--- src/rtl/noc_pkg.sv ---
`default_nettype none
// +------------------------------------------------------------------+
// | noc_pkg : shared flit layout, type codes and mesh defaults       |
// | Revision: 1.0                                                    |
// +------------------------------------------------------------------+
package noc_pkg;

    localparam int c_NUM_NODES_DEF = 9;
    localparam int c_ADDR_BITS_DEF = 4;

    localparam int         c_TYPE_HI = 31;
    localparam int         c_TYPE_LO = 30;
    localparam logic [1:0] c_FT_HEAD = 2'b01;
    localparam logic [1:0] c_FT_BODY = 2'b00;
    localparam logic [1:0] c_FT_TAIL = 2'b10;

    localparam int c_DEST_LO     = 26;
    localparam int c_DEST_W      = 4;
    localparam int c_SRC_LO      = 22;
    localparam int c_SRC_W       = 4;
    localparam int c_PKT_ID_LO   = 6;
    localparam int c_PKT_ID_W    = 16;
    localparam int c_BODY_IDX_LO = 16;
    localparam int c_BODY_IDX_W  = 4;
    localparam int c_TS_LO       = 0;
    localparam int c_TS_W        = 16;

    function automatic logic [31:0] mk_head(input logic [c_DEST_W-1:0]   dest,
                                            input logic [c_SRC_W-1:0]    src,
                                            input logic [c_PKT_ID_W-1:0] pkt_id);
        logic [31:0] f;
        f = '0;
        f[c_TYPE_HI:c_TYPE_LO]         = c_FT_HEAD;
        f[c_DEST_LO +: c_DEST_W]       = dest;
        f[c_SRC_LO +: c_SRC_W]         = src;
        f[c_PKT_ID_LO +: c_PKT_ID_W]   = pkt_id;
        return f;
    endfunction

    function automatic logic [31:0] mk_body(input logic [c_BODY_IDX_W-1:0] idx,
                                            input logic [c_TS_W-1:0]       ts);
        logic [31:0] f;
        f = '0;
        f[c_TYPE_HI:c_TYPE_LO]           = c_FT_BODY;
        f[c_BODY_IDX_LO +: c_BODY_IDX_W] = idx;
        f[c_TS_LO +: c_TS_W]             = ts;
        return f;
    endfunction

    function automatic logic [31:0] mk_tail(input logic [c_PKT_ID_W-1:0] pkt_id);
        logic [31:0] f;
        f = '0;
        f[c_TYPE_HI:c_TYPE_LO]       = c_FT_TAIL;
        f[c_PKT_ID_LO +: c_PKT_ID_W] = pkt_id;
        return f;
    endfunction

endpackage
`default_nettype wire

--- src/rtl/sync_fifo.sv ---
`default_nettype none
// +------------------------------------------------------------------+
// | sync_fifo : width/depth parameterised FIFO, no push-pop bypass   |
// | Revision: 1.0                                                    |
// +------------------------------------------------------------------+
module sync_fifo #(
    parameter int WIDTH = 8,
    parameter int DEPTH = 4
) (
    input  logic                   clk,
    input  logic                   reset,
    input  logic                   push,
    input  logic [WIDTH-1:0]       push_data,
    input  logic                   pop,
    output logic [WIDTH-1:0]       front_data,
    output logic [WIDTH-1:0]       next_data,
    output logic                   full,
    output logic                   empty,
    output logic [$clog2(DEPTH):0] count
);

    localparam int c_AW = $clog2(DEPTH);

    logic [WIDTH-1:0] r_mem [DEPTH];
    logic [c_AW:0]    r_wr_ptr;
    logic [c_AW:0]    r_rd_ptr;
    logic             w_push;
    logic             w_pop;
    logic [c_AW-1:0]  w_next_idx;

    // Full is judged on the current occupancy, so a pop never frees room for a same-edge push.
    assign w_push     = push & ~full;
    assign w_pop      = pop & ~empty;
    assign count      = r_wr_ptr - r_rd_ptr;
    assign full       = (count == (c_AW+1)'(DEPTH));
    assign empty      = (r_wr_ptr == r_rd_ptr);
    assign w_next_idx = r_rd_ptr[c_AW-1:0] + c_AW'(1);
    assign front_data = r_mem[r_rd_ptr[c_AW-1:0]];
    assign next_data  = r_mem[w_next_idx];

    always_ff @(posedge clk or posedge reset) begin
        if (reset) begin
            r_wr_ptr <= '0;
            r_rd_ptr <= '0;
        end else begin
            if (w_push) r_wr_ptr <= r_wr_ptr + (c_AW+1)'(1);
            if (w_pop)  r_rd_ptr <= r_rd_ptr + (c_AW+1)'(1);
        end
    end

    always_ff @(posedge clk) begin
        if (w_push) r_mem[r_wr_ptr[c_AW-1:0]] <= push_data;
    end

endmodule
`default_nettype wire

--- src/rtl/traffic_source.sv ---
`default_nettype none
// +------------------------------------------------------------------+
// | traffic_source : Bernoulli packet injector feeding a router port |
// | Revision: 1.0                                                    |
// +------------------------------------------------------------------+
// The random word input is named rand_val because rand is a reserved word.
module traffic_source
    import noc_pkg::*;
#(
    parameter int NODE_ID       = 0,
    parameter int NUM_NODES     = c_NUM_NODES_DEF,
    parameter int ADDR_BITS     = c_ADDR_BITS_DEF,
    parameter int RATE_THRESH   = 26,
    parameter int FLITS_PER_PKT = 4,
    parameter int QUEUE_DEPTH   = 4,
    parameter int FLIT_BITS     = 32,
    parameter int CNT_BITS      = 16
) (
    input  logic                 clk,
    input  logic                 reset,
    input  logic                 send,
    input  logic [31:0]          rand_val,
    output logic [FLIT_BITS-1:0] flit_out,
    output logic                 flit_valid,
    input  logic                 flit_ready,
    output logic [CNT_BITS-1:0]  pkts_injected,
    output logic [CNT_BITS-1:0]  pkts_dropped,
    output logic                 busy
);

    localparam int c_ENTRY_W = ADDR_BITS + 2 * CNT_BITS;
    localparam int c_QCNT_W  = $clog2(QUEUE_DEPTH) + 1;

    localparam logic [1:0] c_ST_IDLE = 2'd0;
    localparam logic [1:0] c_ST_HEAD = 2'd1;
    localparam logic [1:0] c_ST_BODY = 2'd2;
    localparam logic [1:0] c_ST_TAIL = 2'd3;

    logic [1:0]           r_state;
    logic [CNT_BITS-1:0]  r_ts;
    logic [CNT_BITS-1:0]  r_next_id;
    logic [CNT_BITS-1:0]  r_injected;
    logic [CNT_BITS-1:0]  r_dropped;
    logic [ADDR_BITS-1:0] r_dest;
    logic [CNT_BITS-1:0]  r_pkt_id;
    logic [CNT_BITS-1:0]  r_pkt_ts;
    logic [3:0]           r_idx;
    logic                 r_valid;
    logic [FLIT_BITS-1:0] r_flit;

    logic [31:0]          w_dest_mod;
    logic [ADDR_BITS-1:0] w_dest;
    logic                 w_req;
    logic                 w_xfer;
    logic                 w_pop;
    logic [c_ENTRY_W-1:0] w_entry;
    logic [c_ENTRY_W-1:0] w_front;
    logic [c_ENTRY_W-1:0] w_next;
    logic                 w_full;
    logic                 w_empty;
    logic [c_QCNT_W-1:0]  w_count;
    logic                 w_unused_rand;

    assign w_unused_rand = ^rand_val[31:16];

    assign w_req      = send & ({24'd0, rand_val[7:0]} < 32'(RATE_THRESH));
    assign w_dest_mod = {24'd0, rand_val[15:8]} % 32'(NUM_NODES);
    // A packet is never addressed to its own source; bump to the next node.
    assign w_dest     = (w_dest_mod == 32'(NODE_ID)) ? ADDR_BITS'((NODE_ID + 1) % NUM_NODES)
                                                     : ADDR_BITS'(w_dest_mod);
    assign w_entry    = {w_dest, r_next_id, r_ts};
    assign w_xfer     = r_valid & flit_ready;
    assign w_pop      = w_xfer & (r_state == c_ST_TAIL);

    sync_fifo #(
        .WIDTH (c_ENTRY_W),
        .DEPTH (QUEUE_DEPTH)
    ) u_req_q (
        .clk        (clk),
        .reset      (reset),
        .push       (w_req),
        .push_data  (w_entry),
        .pop        (w_pop),
        .front_data (w_front),
        .next_data  (w_next),
        .full       (w_full),
        .empty      (w_empty),
        .count      (w_count)
    );

    assign flit_out      = r_flit;
    assign flit_valid    = r_valid;
    assign pkts_injected = r_injected;
    assign pkts_dropped  = r_dropped;
    assign busy          = ~w_empty | (r_state != c_ST_IDLE);

    always_ff @(posedge clk or posedge reset) begin
        if (reset) begin
            r_ts       <= '0;
            r_next_id  <= '0;
            r_injected <= '0;
            r_dropped  <= '0;
        end else begin
            r_ts <= r_ts + CNT_BITS'(1);
            if (w_req && !w_full) r_next_id  <= r_next_id + CNT_BITS'(1);
            if (w_req && w_full)  r_dropped  <= r_dropped + CNT_BITS'(1);
            if (w_pop)            r_injected <= r_injected + CNT_BITS'(1);
        end
    end

    always_ff @(posedge clk or posedge reset) begin
        if (reset) begin
            r_state  <= c_ST_IDLE;
            r_dest   <= '0;
            r_pkt_id <= '0;
            r_pkt_ts <= '0;
            r_idx    <= '0;
            r_valid  <= 1'b0;
            r_flit   <= '0;
        end else begin
            case (r_state)
                c_ST_IDLE: begin
                    if (!w_empty) begin
                        r_state  <= c_ST_HEAD;
                        r_dest   <= w_front[c_ENTRY_W-1 -: ADDR_BITS];
                        r_pkt_id <= w_front[2*CNT_BITS-1:CNT_BITS];
                        r_pkt_ts <= w_front[CNT_BITS-1:0];
                    end
                end
                c_ST_HEAD: begin
                    if (!r_valid) begin
                        r_valid <= 1'b1;
                        r_flit  <= FLIT_BITS'(mk_head(c_DEST_W'(r_dest), c_SRC_W'(NODE_ID),
                                                      c_PKT_ID_W'(r_pkt_id)));
                    end else if (w_xfer) begin
                        r_idx <= 4'd1;
                        if (FLITS_PER_PKT == 2) begin
                            r_state <= c_ST_TAIL;
                            r_flit  <= FLIT_BITS'(mk_tail(c_PKT_ID_W'(r_pkt_id)));
                        end else begin
                            r_state <= c_ST_BODY;
                            r_flit  <= FLIT_BITS'(mk_body(4'd1, c_TS_W'(r_pkt_ts)));
                        end
                    end
                end
                c_ST_BODY: begin
                    if (w_xfer) begin
                        if (r_idx == 4'(FLITS_PER_PKT - 2)) begin
                            r_state <= c_ST_TAIL;
                            r_flit  <= FLIT_BITS'(mk_tail(c_PKT_ID_W'(r_pkt_id)));
                        end else begin
                            r_idx  <= r_idx + 4'd1;
                            r_flit <= FLIT_BITS'(mk_body(r_idx + 4'd1, c_TS_W'(r_pkt_ts)));
                        end
                    end
                end
                c_ST_TAIL: begin
                    if (w_xfer) begin
                        // The front entry pops now; if another waits behind it, start it with no bubble.
                        if (w_count > c_QCNT_W'(1)) begin
                            r_state  <= c_ST_HEAD;
                            r_dest   <= w_next[c_ENTRY_W-1 -: ADDR_BITS];
                            r_pkt_id <= w_next[2*CNT_BITS-1:CNT_BITS];
                            r_pkt_ts <= w_next[CNT_BITS-1:0];
                            r_flit   <= FLIT_BITS'(mk_head(c_DEST_W'(w_next[c_ENTRY_W-1 -: ADDR_BITS]),
                                                           c_SRC_W'(NODE_ID),
                                                           c_PKT_ID_W'(w_next[2*CNT_BITS-1:CNT_BITS])));
                        end else begin
                            r_state <= c_ST_IDLE;
                            r_valid <= 1'b0;
                            r_flit  <= '0;
                        end
                    end
                end
                default: begin
                    r_state <= c_ST_IDLE;
                    r_valid <= 1'b0;
                end
            endcase
        end
    end

endmodule
`default_nettype wire

--- config.mk ---
export PLATFORM = asap7
export DESIGN_NAME = traffic_source
export DESIGN_NICKNAME = d
export VERILOG_FILES = /design/src/rtl/noc_pkg.sv /design/src/rtl/sync_fifo.sv /design/src/rtl/traffic_source.sv
export SDC_FILE = /design/constraint.sdc
export NUM_CORES = 1
export LEC_CHECK = 0
export ABC_AREA = 0
export BUFFER_PORTS_ARGS = -buffer_cell BUFx2_ASAP7_75t_R
export CAP_MARGIN = 20
export CELL_PAD_IN_SITES_DETAIL_PLACEMENT = 1
export CELL_PAD_IN_SITES_GLOBAL_PLACEMENT = 2
export CORE_UTILIZATION = 45
export CORNER = TC
export DETAILED_ROUTE_END_ITERATION = 6
export PLACE_DENSITY = 0.92
export SLEW_MARGIN = 20
export SYNTH_ARGS = -nofsm -noshare
export SYNTH_HDL_FRONTEND = slang
export SYNTH_HIERARCHICAL = 1
export SYNTH_MINIMUM_KEEP_SIZE = 0
export SYNTH_SLANG_ARGS = --single-unit
--- constraint.sdc ---
# times in ps, capacitances in fF
create_clock -name clk -period 1286 [get_ports clk]
set_input_delay 257.2 -clock clk [delete_from_list [all_inputs] [get_ports clk]]
set_output_delay 257.2 -clock clk [all_outputs]
set_load 5 [all_outputs]
After elaboration in Yosys (flattened, before gate mapping)
Memory sizes are Yosys's and may differ from the RTL's. Index checks and enable logic that the tools add are counted.

RAM bits: 144. Logic and storage cells: 103. Input port bits: 36. Register bits: 145. Output and inout bits: 66. Memories: 1.

Memories: u_req_q.r_mem (words 4, bits a word 36, read ports 2, clocked after Yosys merged registers in 0, wr ports 1, line sync_fifo.sv:24) `logic [WIDTH-1:0] r_mem [DEPTH];`.

Bitwise logic cells: 8. Divide/modulo/power cells: 1. Reductions and logical operators: 15. Add/sub/neg operators: 9. Equality and inequality tests: 16. Magnitude comparators: 2. Mux-type cells: 38.

Operator list (number): $mux W32 (5); $mux W16 (6); $pmux W32 S3 (1); $add A16 B1 Y16 const B (4); $pmux W16 S2 (2); $logic_not A32 Y1 (1); $mod A8 B4 Y32 const B (1); $mux W4 (8); $mux W31 (1); $ne A2 B2 Y1 const B (8); $pmux W4 S2 (2); $mux W2 (6); $lt A8 B5 Y1 const B (1); $pmux W2 S4 (1); $reduce_and A4 Y1 (2); $reduce_bool A2 Y1 (4); $add A3 B1 Y3 const B (2); $reduce_and A6 Y1 (1); $and A1 B1 Y1 (5); $mux W1 (5); $reduce_and A5 Y1 (1); $add A4 B1 Y4 const B (1); $eq A2 B2 Y1 const B (2); $eq A4 B2 Y1 const B (1); 16 further kinds (18).

Logic depth before layout (Yosys ltp)
Gate-level depths: netlist of the first run.

Depth in word-level cells: 6. Mapped depth: 16. Mapped depth without buffers: 13.

Hierarchy
Netlist of the first run, hierarchy kept.

By module, submodules not included: sync_fifo (area each 122.662 µm², instances 1, sequential area each 44.265 µm², cells an instance 1008); traffic_source (area each 109.831 µm², instances 1, sequential area each 51.176 µm², cells an instance 768).

Least setup slack after synthesis of the first run
OpenSTA, ideal clock, no wires.

Kind: reg-to-reg. From: reg u_req_q.r_rd_ptr[0]. To: reg r_next_id[15]. Path buffers: 3. Period minus slack after synthesis: 714.0 ps. Cell stages (with the launch flop): 16. Path slack: 572.0 ps. Required time: 1260.5 ps. Library setup time: 25.5 ps. Data arrival time: 688.5 ps. Path through: DFFASRHQNx1 > INVx1 > BUFx2 > BUFx2 > NAND2x1 > FAx1 > NAND2x2 > BUFx2 > NOR2x1 > OR5x1 > OR2x2 > OR5x1 > OR3x1 > OR4x1 > OR3x1 > XNOR2x1.

Word-level cells in the longest chain between the ends: 4.

Ends and longest elaborated chain: start, declared (line sync_fifo.sv:26) `logic [c_AW:0] r_rd_ptr;`; start signal, assigned (line sync_fifo.sv:47) `if (w_pop) r_rd_ptr <= r_rd_ptr + (c_AW+1)'(1);`; $sub A3 B3 Y3 (line sync_fifo.sv:34) `assign count = r_wr_ptr - r_rd_ptr;`; $eq A3 B3 Y1 (line sync_fifo.sv:35) `assign full = (count == (c_AW+1)'(DEPTH));`; via w_full (line traffic_source.sv:59) `logic w_full;`; $logic_not A1 Y1 (line traffic_source.sv:105) `if (w_req && !w_full) r_next_id <= r_next_id + CNT_BITS'(1);`; $logic_and A1 B1 Y1 (line traffic_source.sv:105); end signal, assigned (line traffic_source.sv:105); end, declared (line traffic_source.sv:41) `logic [CNT_BITS-1:0] r_next_id;`.

The timed path passes the listed nets, and every way through them passes these cells. A chain may end at the register's enable or synchronous reset.

Final worst setup path of the first run
From: reg u_req_q.r_rd_ptr[1]. To: reg r_next_id[15].

The elaborated chain is that of the path after synthesis.

==> impl_metrics.ini, run 1 <==
[global_route]
grt_overflow = 0
grt_start_max_net_pins = 121
via_count_of_the_first_global_routing_pass = 14800
wire_length_of_the_first_global_routing_pass_um = 7520
groute.usage.overall_pct = 9.18

[yosys]
synthesis.area_per_instance_um2 = 0.131
postSynthCellCount = 1775
yosys_warnings = 33
syn-cell-area_um2 = 232

[min_path]
worst_hold_startpoint = flit_out[1]$_DFFE_PP0P_
min-delay-path-class = reg2reg
holdPathStages = 1
hold_end = flit_out[1]$_DFFE_PP0P_

[setup_path]
timing.reg2reg.worst_path_depth = 11
path_max_fanout = 54
critPathArrivalTime_ps = 814
worst_r2r_startpoint = u_req_q/r_rd_ptr[1]$_DFFE_PP0P_
critical_path_class = reg2reg
worstReg2RegEnd = r_next_id[15]$_DFFE_PP0P_
ff2ff_setup_slack_ps = 539
worst_setup_path_end_kind = register
required_ps = 1353
element_type_at_the_critical_path_start = register

[power_and_ir_drop]
vdd.ir_drop.worst_uv = 3840
fin_total_pwr_w = 0.00143
power-per-cell-area_nw_per_um2 = 5770
cellLeakagePower_nw = 205

[cts]
cts-buffers-inserted = 18
clock_sink_count = 285
clk_root_buffer_cell = BUFx8
post_cts_resize_count = 0
clock_latency_ps = 89
cts.hold.buffers_added = 0
ctsLongestPathBuffers = 3
cts_tree = built
worst_setup_hold_path_clk_slew_ps = 16
htree_levels = 1
post-cts-setup-buffers = 0

[sta]
hold_slack_ps = 55.8
setup_tns_ps = 0
timing.final.hold_violations = 0
layout_setup_ws_ps = 539
period_needed_ps = 747
worst_pin_slew_ps = 266
slew-limit-headroom_pct = 16.8
setup_viol_count_final = 0
maxClockFrequency_ghz = 1.34
fin_skew_ps = 8.21
report.final.slew_viol_count = 0
final_min_period_over_clock_period_pct = 58.1
rsz0062_at_grt = no

[floorplan]
row_count = 83
io_pins = 102
die_y_um = 24.7
fp.dieArea_um2 = 611
die_w_um = 24.7
initial_utilization_pct = 45.7
core_area_um2 = 508

[final_layout]
final-seq-area_um2 = 95.4
finish.net_count = 1939
multi_input_comb_area_um2 = 112
post-route-util_pct = 48.7
layout-area-overhead-vs-synth_pct = 6.42
layout_common_cells = INVx1, OA211x2, NAND2x1
n_fill_cell = 3336
drive_gt1_share_pct = 36.1
antenna_cells_inserted = 0
most_frequent_standard_cell_in_the_layout_excluding_fill_and_tap_cells = INVx1

[drt]
drc_errors = 0
detailroute.via_count = 15800
drt_pre_antenna_iters = 4
drt_iter0_drc = 299
route.final.wire_length_um = 4740
drt-vias-per-instance = 7.60
route.antenna.remaining_nets = 0
avgRoutedWirePerCell_um = 2.28

[placement]
buffer_ports.inserted = 80
post_placement_worst_setup_slack_ps = 479
gp_congestion = 0.548
place.detailed.hpwl_um = 3130

[run_status]
run_status = complete, no violations

[flow_run]
maxCapViolCount = 0
==> worst max-delay path by stage <==
stage / to / slack (ps) / startpoint / cells past startpoint
after floorplan: r_next_id[15]$_DFFE_PP0P_ / 572 / u_req_q/r_rd_ptr[0]$_DFFE_PP0P_ / 15
after global placement: r_next_id[15]$_DFFE_PP0P_ / 496 / u_req_q/r_rd_ptr[1]$_DFFE_PP0P_ / 11
after detailed placement: r_next_id[15]$_DFFE_PP0P_ / 479 / u_req_q/r_rd_ptr[1]$_DFFE_PP0P_ / 11
after CTS: r_next_id[15]$_DFFE_PP0P_ / 482 / u_req_q/r_rd_ptr[1]$_DFFE_PP0P_ / 11
after global routing: r_next_id[15]$_DFFE_PP0P_ / 509 / u_req_q/r_rd_ptr[1]$_DFFE_PP0P_ / 11
final: r_next_id[15]$_DFFE_PP0P_ / 539 / u_req_q/r_rd_ptr[1]$_DFFE_PP0P_ / 11
==> layer usage <==
metal / part of all wire (%) / vias to the layer above / global-route usage (%) / wire length (um)
M7: 0 / - / 0 / 0
M6: 0 / 0 / 0 / 0
M5: 1.3 / 0 / 1.25 / 63
M4: 7.0 / 54 / 1.40 / 332
M3: 50 / 568 / 19.6 / 2380
M2: 42 / 9073 / 22.3 / 1970
M1: - / 6105 / - / -
==> metrics by stage <==
stage               std cells  area [um2]
global placement         2046         239
detailed placement       2047         239
floorplan                1917         239
finish                   2080         247
CTS                      2079         247
global route             2080         247
==> registers in the layout, indices dropped and copies added (netlist names) <==
| name | count |
|---|---|
| flit_out | 28 |
| flit_valid | 1 |
| pkts_dropped | 16 |
| pkts_injected | 16 |
| r_dest | 4 |
| r_idx | 4 |
| r_next_id | 16 |
| r_pkt_id | 16 |
| r_pkt_ts | 16 |
| r_state | 2 |
| r_ts | 16 |
| u_req_q/r_mem | 144 |
| u_req_q/r_rd_ptr | 3 |
| u_req_q/r_wr_ptr | 3 |
==> where the power goes <==
| part | switching, W | internal, W |
|---|---|---|
| clock network | 0.0000960 | 0.000116 |
| registers | 0.0000566 | 0.000371 |
| logic | 0.000470 | 0.000318 |
==> layout make-up <==
cell class	instances	area share (%)
Timing Repair Buffer	103	3.38
Inverter	305	5.42
Tie cell	145	2.56
Clock buffer	26	2.81
Clock inverter	6	0.206
Sequential cell	285	38.6
Tap cell	166	1.96
Multi-Input combinational cell	1044	45.1
==> worst max-delay path: stages (launching register included) <==
cell         delay (ps)
DFFASRHQNx1          60
BUFx6f               42
FAx1                134
NAND2x2             106
NOR2x1               53
OR5x1                60
OR2x2                29
OR5x1                58
OR3x1                48
OR4x1                52
OR3x1                41
XNOR2x1              14
Power figures use the tool's default switching activity.
==> inputs of run 2 (changes only) <==
- CORE_UTILIZATION: 45 -> 41
- PLACE_DENSITY: 0.92 -> 0.86
- clock period: 1286 -> 710 ps (I/O delays scaled with it)
==> impl_metrics.ini, run 2 (synthesis gave the netlist of run 1 again) <==
[run_status]
run_status = complete, no violations

[floorplan]
fp.dieArea_um2 = 666
initial_utilization_pct = 41.6
row_count = 87
die_y_um = 25.8
io_pins = 102
die_w_um = 25.8
core_area_um2 = 558

[final_layout]
most_frequent_standard_cell_in_the_layout_excluding_fill_and_tap_cells = INVx1
finish.net_count = 1939
n_fill_cell = 3523
largest_reg_flops = 144
layout-area-overhead-vs-synth_pct = 6.49
layout_common_cells = INVx1, OA211x2, NAND2x1
final-seq-area_um2 = 95.4
post-route-util_pct = 44.4
antenna_cells_inserted = 0
drive_gt1_share_pct = 36.1
multi_input_comb_area_um2 = 112
stdcell_count = 2088

[sta]
report.final.slew_viol_count = 0
rsz0062_at_grt = no
setup_tns_ps = 0
slew-limit-headroom_pct = 22.5
period_needed_ps = 587
setup_viol_count_final = 0
worst_pin_slew_ps = 248
timing.final.hold_violations = 0
final_min_period_over_clock_period_pct = 82.7
layout_setup_ws_ps = 123
fin_skew_ps = 8.62
maxClockFrequency_ghz = 1.70

[setup_path]
timing.critical_path.slowest_cell_delay_ps = 87
element_type_at_the_critical_path_start = register
critPathArrivalTime_ps = 655
path_max_fanout = 7
worst_setup_path_end_kind = register
timing.reg2reg.worst_path_depth = 12
worstReg2RegEnd = r_next_id[15]$_DFFE_PP0P_
worst_r2r_startpoint = u_req_q/r_wr_ptr[0]$_DFFE_PP0P_
slowest_stage = DFFASRHQNx1
critical_path_class = reg2reg
critical_path.cell_chain = NAND2x1, FAx1, BUFx3, NAND2x2, NOR2x1, OR5x1, OR2x2, OR5x1, OR3x1, OR4x1, OR3x1, XNOR2x1
required_ps = 778
ff2ff_setup_slack_ps = 123

[placement]
place.detailed.hpwl_um = 3130
buffer_ports.inserted = 80
gp_congestion = 0.539
dp_cells = 2054
post_placement_worst_setup_slack_ps = 117

[drt]
wirelength_m2_um = 2040
drt_iter0_drc = 385
route.final.wire_length_um = 4920
top_metal_layer_carrying_routed_signals = M5
avgRoutedWirePerCell_um = 2.36
m3RoutedLength_um = 2470
drt_pre_antenna_iters = 4
drt-vias-per-instance = 7.58
m4RoutedLength_um = 348
detailroute.via_count = 15800
route.antenna.remaining_nets = 0
drc_errors = 0

[cts]
clk_root_buffer_cell = BUFx8
post_cts_resize_count = 0
htree_levels = 1
worst_setup_hold_path_clk_slew_ps = 16
cts_tree = built
cts.hold.buffers_added = 0
cts-buffers-inserted = 18
clock_latency_ps = 88
ctsLongestPathBuffers = 3
post-cts-setup-buffers = 0
clock_sink_count = 285

[power_and_ir_drop]
vdd.ir_drop.worst_uv = 11500
cellLeakagePower_nw = 204
fin_total_pwr_w = 0.00258
power-per-cell-area_nw_per_um2 = 10400

[min_path]
holdPathStages = 1
min-delay-path-class = reg2reg
worst_hold_startpoint = flit_out[3]$_DFFE_PP0P_
hold_end = flit_out[3]$_DFFE_PP0P_

[global_route]
via_count_of_the_first_global_routing_pass = 14700
groute.usage.overall_pct = 8.72
grt_start_max_net_pins = 158
grt_overflow = 0
wire_length_of_the_first_global_routing_pass_um = 7690

[flow_run]
maxCapViolCount = 0
-- run 2: worst max-delay path by stage --
| stage | startpoint | to | slack [ps] | cells after the start |
|---|---|---|---|---|
| CTS | u_req_q/r_wr_ptr[0]$_DFFE_PP0P_ | r_next_id[15]$_DFFE_PP0P_ | 120 | 12 |
| global placement | rand_val[3] | r_next_id[15]$_DFFE_PP0P_ | 125 | 10 |
| detailed placement | rand_val[3] | r_next_id[15]$_DFFE_PP0P_ | 117 | 10 |
| global route | u_req_q/r_wr_ptr[0]$_DFFE_PP0P_ | r_next_id[15]$_DFFE_PP0P_ | 104 | 12 |
| finish | u_req_q/r_wr_ptr[0]$_DFFE_PP0P_ | r_next_id[15]$_DFFE_PP0P_ | 123 | 12 |
| floorplan | u_req_q/r_rd_ptr[0]$_DFFE_PP0P_ | r_next_id[15]$_DFFE_PP0P_ | 3 | 15 |
-- run 2: routing by layer --
layer  global-route usage (%)  up-vias
M1                          -     6105
M2                       21.2     9054
M3                       18.5      612
M4                       1.46       54
M5                       1.07        0
M6                          0        0
M7                          0        -
-- run 2: area by class of cell --
cell class / count / share of cell area (%)
multi-input combinational: 1044 / 45.1
sequential: 285 / 38.6
inverter: 305 / 5.41
timing repair buffer: 103 / 3.45
clock buffer: 26 / 2.64
tie: 145 / 2.56
tap: 174 / 2.05
clock inverter: 6 / 0.277
-- run 2: critical path: cells and delay by family (launching register included) --
kind	cells	cell delay, ps
simple gates	9	356
buf+inv	1	36
xor+xnor	1	14
flops	1	87
fa+ha+maj	1	69
-- run 2: stage by stage --
step           area (um2)  hold WS [ps]
6_report              248          56.3
5_1_grt               248          58.6
4_1_cts               247          56.8
3_5_place_dp          240          54.8
3_3_place_gp          240          53.4
2_1_floorplan         239          51.4
-- run 2: power by group --
part	internal [W]	switching, W	total, W
clock	0.000194	0.000174	0.000368
combinational	0.000579	0.000860	0.00144
sequential	0.000672	0.0000961	0.000769
total	0.00145	0.00113	0.00258
==> inputs of run 3 (changes only) <==
- ABC_AREA: 0 -> 1
- CORE_UTILIZATION: 41 -> 42
- PLACE_DENSITY: 0.86 -> 0.87
- clock period: 710 -> 610 ps (I/O delays scaled with it)
==> impl_metrics.ini, run 3 <==
[setup_path]
critPathTopFamily = simple AND/OR/NAND/NOR gates
timing.critical_path.slowest_cell_delay_ps = 84
required_ps = 674
cp_num_cells = 11
timing.reg2reg.worst_path_depth = 11
worst_path_most_repeated_cell = INVx1
worst_setup_path_end_kind = register
critical_path_class = reg2reg
critPathArrivalTime_ps = 600
source_of_the_critical_timing_path = u_req_q/r_wr_ptr[0]$_DFFE_PP0P_
slowest_stage = DFFASRHQNx1
critical_path.cell_chain = NAND2x1, FAx1, INVx1, NOR2x1, NOR2x1, INVx1, AO21x1, INVx1, BUFx3, OA211x2, AOI21x1
element_type_at_the_critical_path_start = register
cp.buffers_inverters = 4
worstReg2RegEnd = r_pkt_id[5]$_DFFE_PP0P_
worst_r2r_startpoint = u_req_q/r_wr_ptr[0]$_DFFE_PP0P_
endpoint = r_pkt_id[5]$_DFFE_PP0P_
ff2ff_setup_slack_ps = 75
path_max_fanout = 44

[sta]
report.final.slew_viol_count = 0
rsz0062_at_grt = no
setup_tns_ps = 0
timing.final.hold_violations = 0
fin_skew_ps = 8.14
worst_pin_slew_ps = 302
layout_setup_ws_ps = 74.6
final_min_period_over_clock_period_pct = 87.8
maxClockFrequency_ghz = 1.87
setup_viol_count_final = 0
period_needed_ps = 535
slew-limit-headroom_pct = 5.59

[yosys]
post-synth-top-count-cell = INVx1
synth.largest_area_cell = DFFASRHQNx1
synth-seq-area-share_pct = 36.6
synth_simple_gate_area_share_pct = 25.0
synth.distinct_cells = 42
post_synthesis_xor_xnor_area_fraction_pct = 4.37
postSynthCellCount = 2025
most_used_standard_cells_in_the_synthesized_netlist = INVx1, NAND2x1, AO21x1, OAI21x1
synthDominantCellAreaShare_pct = 20.5
ys_ff_latch = 285
synth-adder-area-share_pct = 0.0783
synth_comb_area_leader = simple AND/OR/NAND/NOR gates
ys_async_sr_fraction_pct = 49.5
yosys_warnings = 33
synth.top_cells.by_area = DFFASRHQNx1, DFFHQNx1, NAND3x1
synth-compound-area-share_pct = 23.3
syn-cell-area_um2 = 261
synthesis.area_per_instance_um2 = 0.129
synth_top_flop_cell = DFFHQNx1

[drt]
drt_pre_antenna_iters = 4
route.final.wire_length_um = 5670
wirelength_m2_um = 2300
m3RoutedLength_um = 2930
avgRoutedWirePerCell_um = 2.44
drt_iter0_drc = 351
detailroute.via_count = 17300
drt-vias-per-instance = 7.44
route.antenna.remaining_nets = 0
drc_errors = 0
m4RoutedLength_um = 364

[power_and_ir_drop]
seq_power_share_pct = 40.4
fin_total_pwr_w = 0.00160
vdd.ir_drop.worst_uv = 3630
power_switching_share_pct = 40.2
power-per-cell-area_nw_per_um2 = 5790
p_int_w = 0.000955
cellLeakagePower_nw = 229
p_switching_w = 0.000642
p_clk_share_pct = 25.3
pwr-share-comb_pct = 34.3

[final_layout]
most_frequent_standard_cell_in_the_layout_excluding_fill_and_tap_cells = INVx1
n_fill_cell = 3884
drive_gt1_share_pct = 15.9
multi_input_comb_area_um2 = 138
layout-area-overhead-vs-synth_pct = 5.76
largest_reg_flops = 144
antenna_cells_inserted = 0
final-seq-area_um2 = 95.4
layout_common_cells = INVx1, NAND2x1, AO21x1
finish.net_count = 2169

[cts]
worst_setup_hold_path_clk_slew_ps = 20
cts.hold.buffers_added = 0
clk_root_buffer_cell = BUFx8
post_cts_resize_count = 0
clock_sink_count = 285
clock_latency_ps = 88
cts_tree = built
post-cts-setup-buffers = 0
htree_levels = 1
cts-buffers-inserted = 17
ctsLongestPathBuffers = 3

[global_route]
grt_overflow = 0
wire_length_of_the_first_global_routing_pass_um = 8820
via_count_of_the_first_global_routing_pass = 16300
grt_start_max_net_pins = 97
groute.usage.overall_pct = 9.29

[floorplan]
die_y_um = 26.9
core_area_um2 = 610
io_pins = 102
die_w_um = 26.9
fp.dieArea_um2 = 724
row_count = 91
initial_utilization_pct = 42.7

[flow_run]
maxCapViolCount = 0

[placement]
buffer_ports.inserted = 80
gp_congestion = 0.564
place.detailed.hpwl_um = 3660
post_placement_worst_setup_slack_ps = 4.05

[min_path]
min-delay-path-class = in2async

[run_status]
run_status = complete, no violations
## run 3: cell types whose count changed in the layout (fill, tap and decap cells not counted), sizes merged, moves of 40 or more
| cell | before | now |
|---|---|---|
| AO221 | 2 | 42 |
| OAI21 | 31 | 169 |
| XNOR2 | 50 | 4 |
| OA211 | 257 | 22 |
| NAND3 | 1 | 147 |
| XOR2 | 7 | 67 |
| NOR2 | 13 | 110 |
| NAND2 | 156 | 244 |
| OA21 | 62 | 14 |
## run 3: logic make-up (layout without fill, tap and decap cells)
kind of cell	count (synthesis)	count (layout)
AND/OR/NAND/NOR	612	612
AO/OA/AOI/OAI	557	557
buffers and inverters	496	471
flip-flops	285	285
XOR/XNOR	71	71
other	3	145
adder cells (fa/ha/maj)	1	1
## run 3: worst min-delay path by stage
| stage | endpoint | slack (ps) | cells past startpoint |
|---|---|---|---|
| global placement | r_ts[0]$_DFF_PP0_ | 56 | 0 |
| detailed placement | r_ts[0]$_DFF_PP0_ | 56 | 0 |
| finish | r_ts[15]$_DFF_PP0_ | 46 | 2 |
| global route | r_ts[8]$_DFF_PP0_ | 41 | 2 |
| CTS | u_req_q/r_rd_ptr[1]$_DFFE_PP0P_ | 54 | 2 |
| floorplan | r_ts[0]$_DFF_PP0_ | 54 | 0 |
## run 3: final cells by class
class                   instances  area share [%]
tie cells                     145            2.30
clock buffers                  21            2.08
multi-input cells            1241            49.9
flip-flops and latches        285            34.6
well taps                     182            1.93
clock inverters                 8           0.227
inverters                     326            5.28
repair buffers                116            3.68
## run 3: power groups by stage
stage | registers, W | clock network (W) | logic, W
2_1_floorplan | 0.000654 | 0 | 0.000487
3_3_place_gp | 0.000659 | 0 | 0.000540
3_5_place_dp | 0.000661 | 0 | 0.000547
4_1_cts | 0.000646 | 0.000410 | 0.000549
5_1_grt | 0.000648 | 0.000425 | 0.000577
6_report | 0.000645 | 0.000404 | 0.000548
## run 3: worst register-to-register path, stage delays in order, from the launching register on
cell         delay, ps
DFFASRHQNx1         84
NAND2x1             31
FAx1                54
INVx1               24
NOR2x1              55
NOR2x1              51
INVx1               27
AO21x1              27
INVx1               10
BUFx3               47
OA211x2             89
AOI21x1             14
## run 3: per-layer routing
layer | global-route usage (%) | part of all wire (%) | up-vias
M7 | 0 | 0 | -
M6 | 0 | 0 | 0
M5 | 1.16 | 1.4 | 0
M4 | 1.46 | 6.4 | 64
M3 | 20.3 | 52 | 622
M2 | 22.0 | 41 | 10000
M1 | - | - | 6581
## run 3: stage by stage
| stage | area [um2] | hold slack [ps] | std cells | utilization (%) |
|---|---|---|---|---|
| after detailed placement | 268 | 56.0 | 2292 | 44.0 |
| after floorplan | 267 | 53.6 | 2167 | - |
| after CTS | 275 | 54.2 | 2321 | 45.0 |
| after global routing | 276 | 41.0 | 2324 | 45.2 |
| after global placement | 268 | 55.6 | 2292 | 44.0 |
| final | 276 | 46.4 | 2324 | 45.2 |
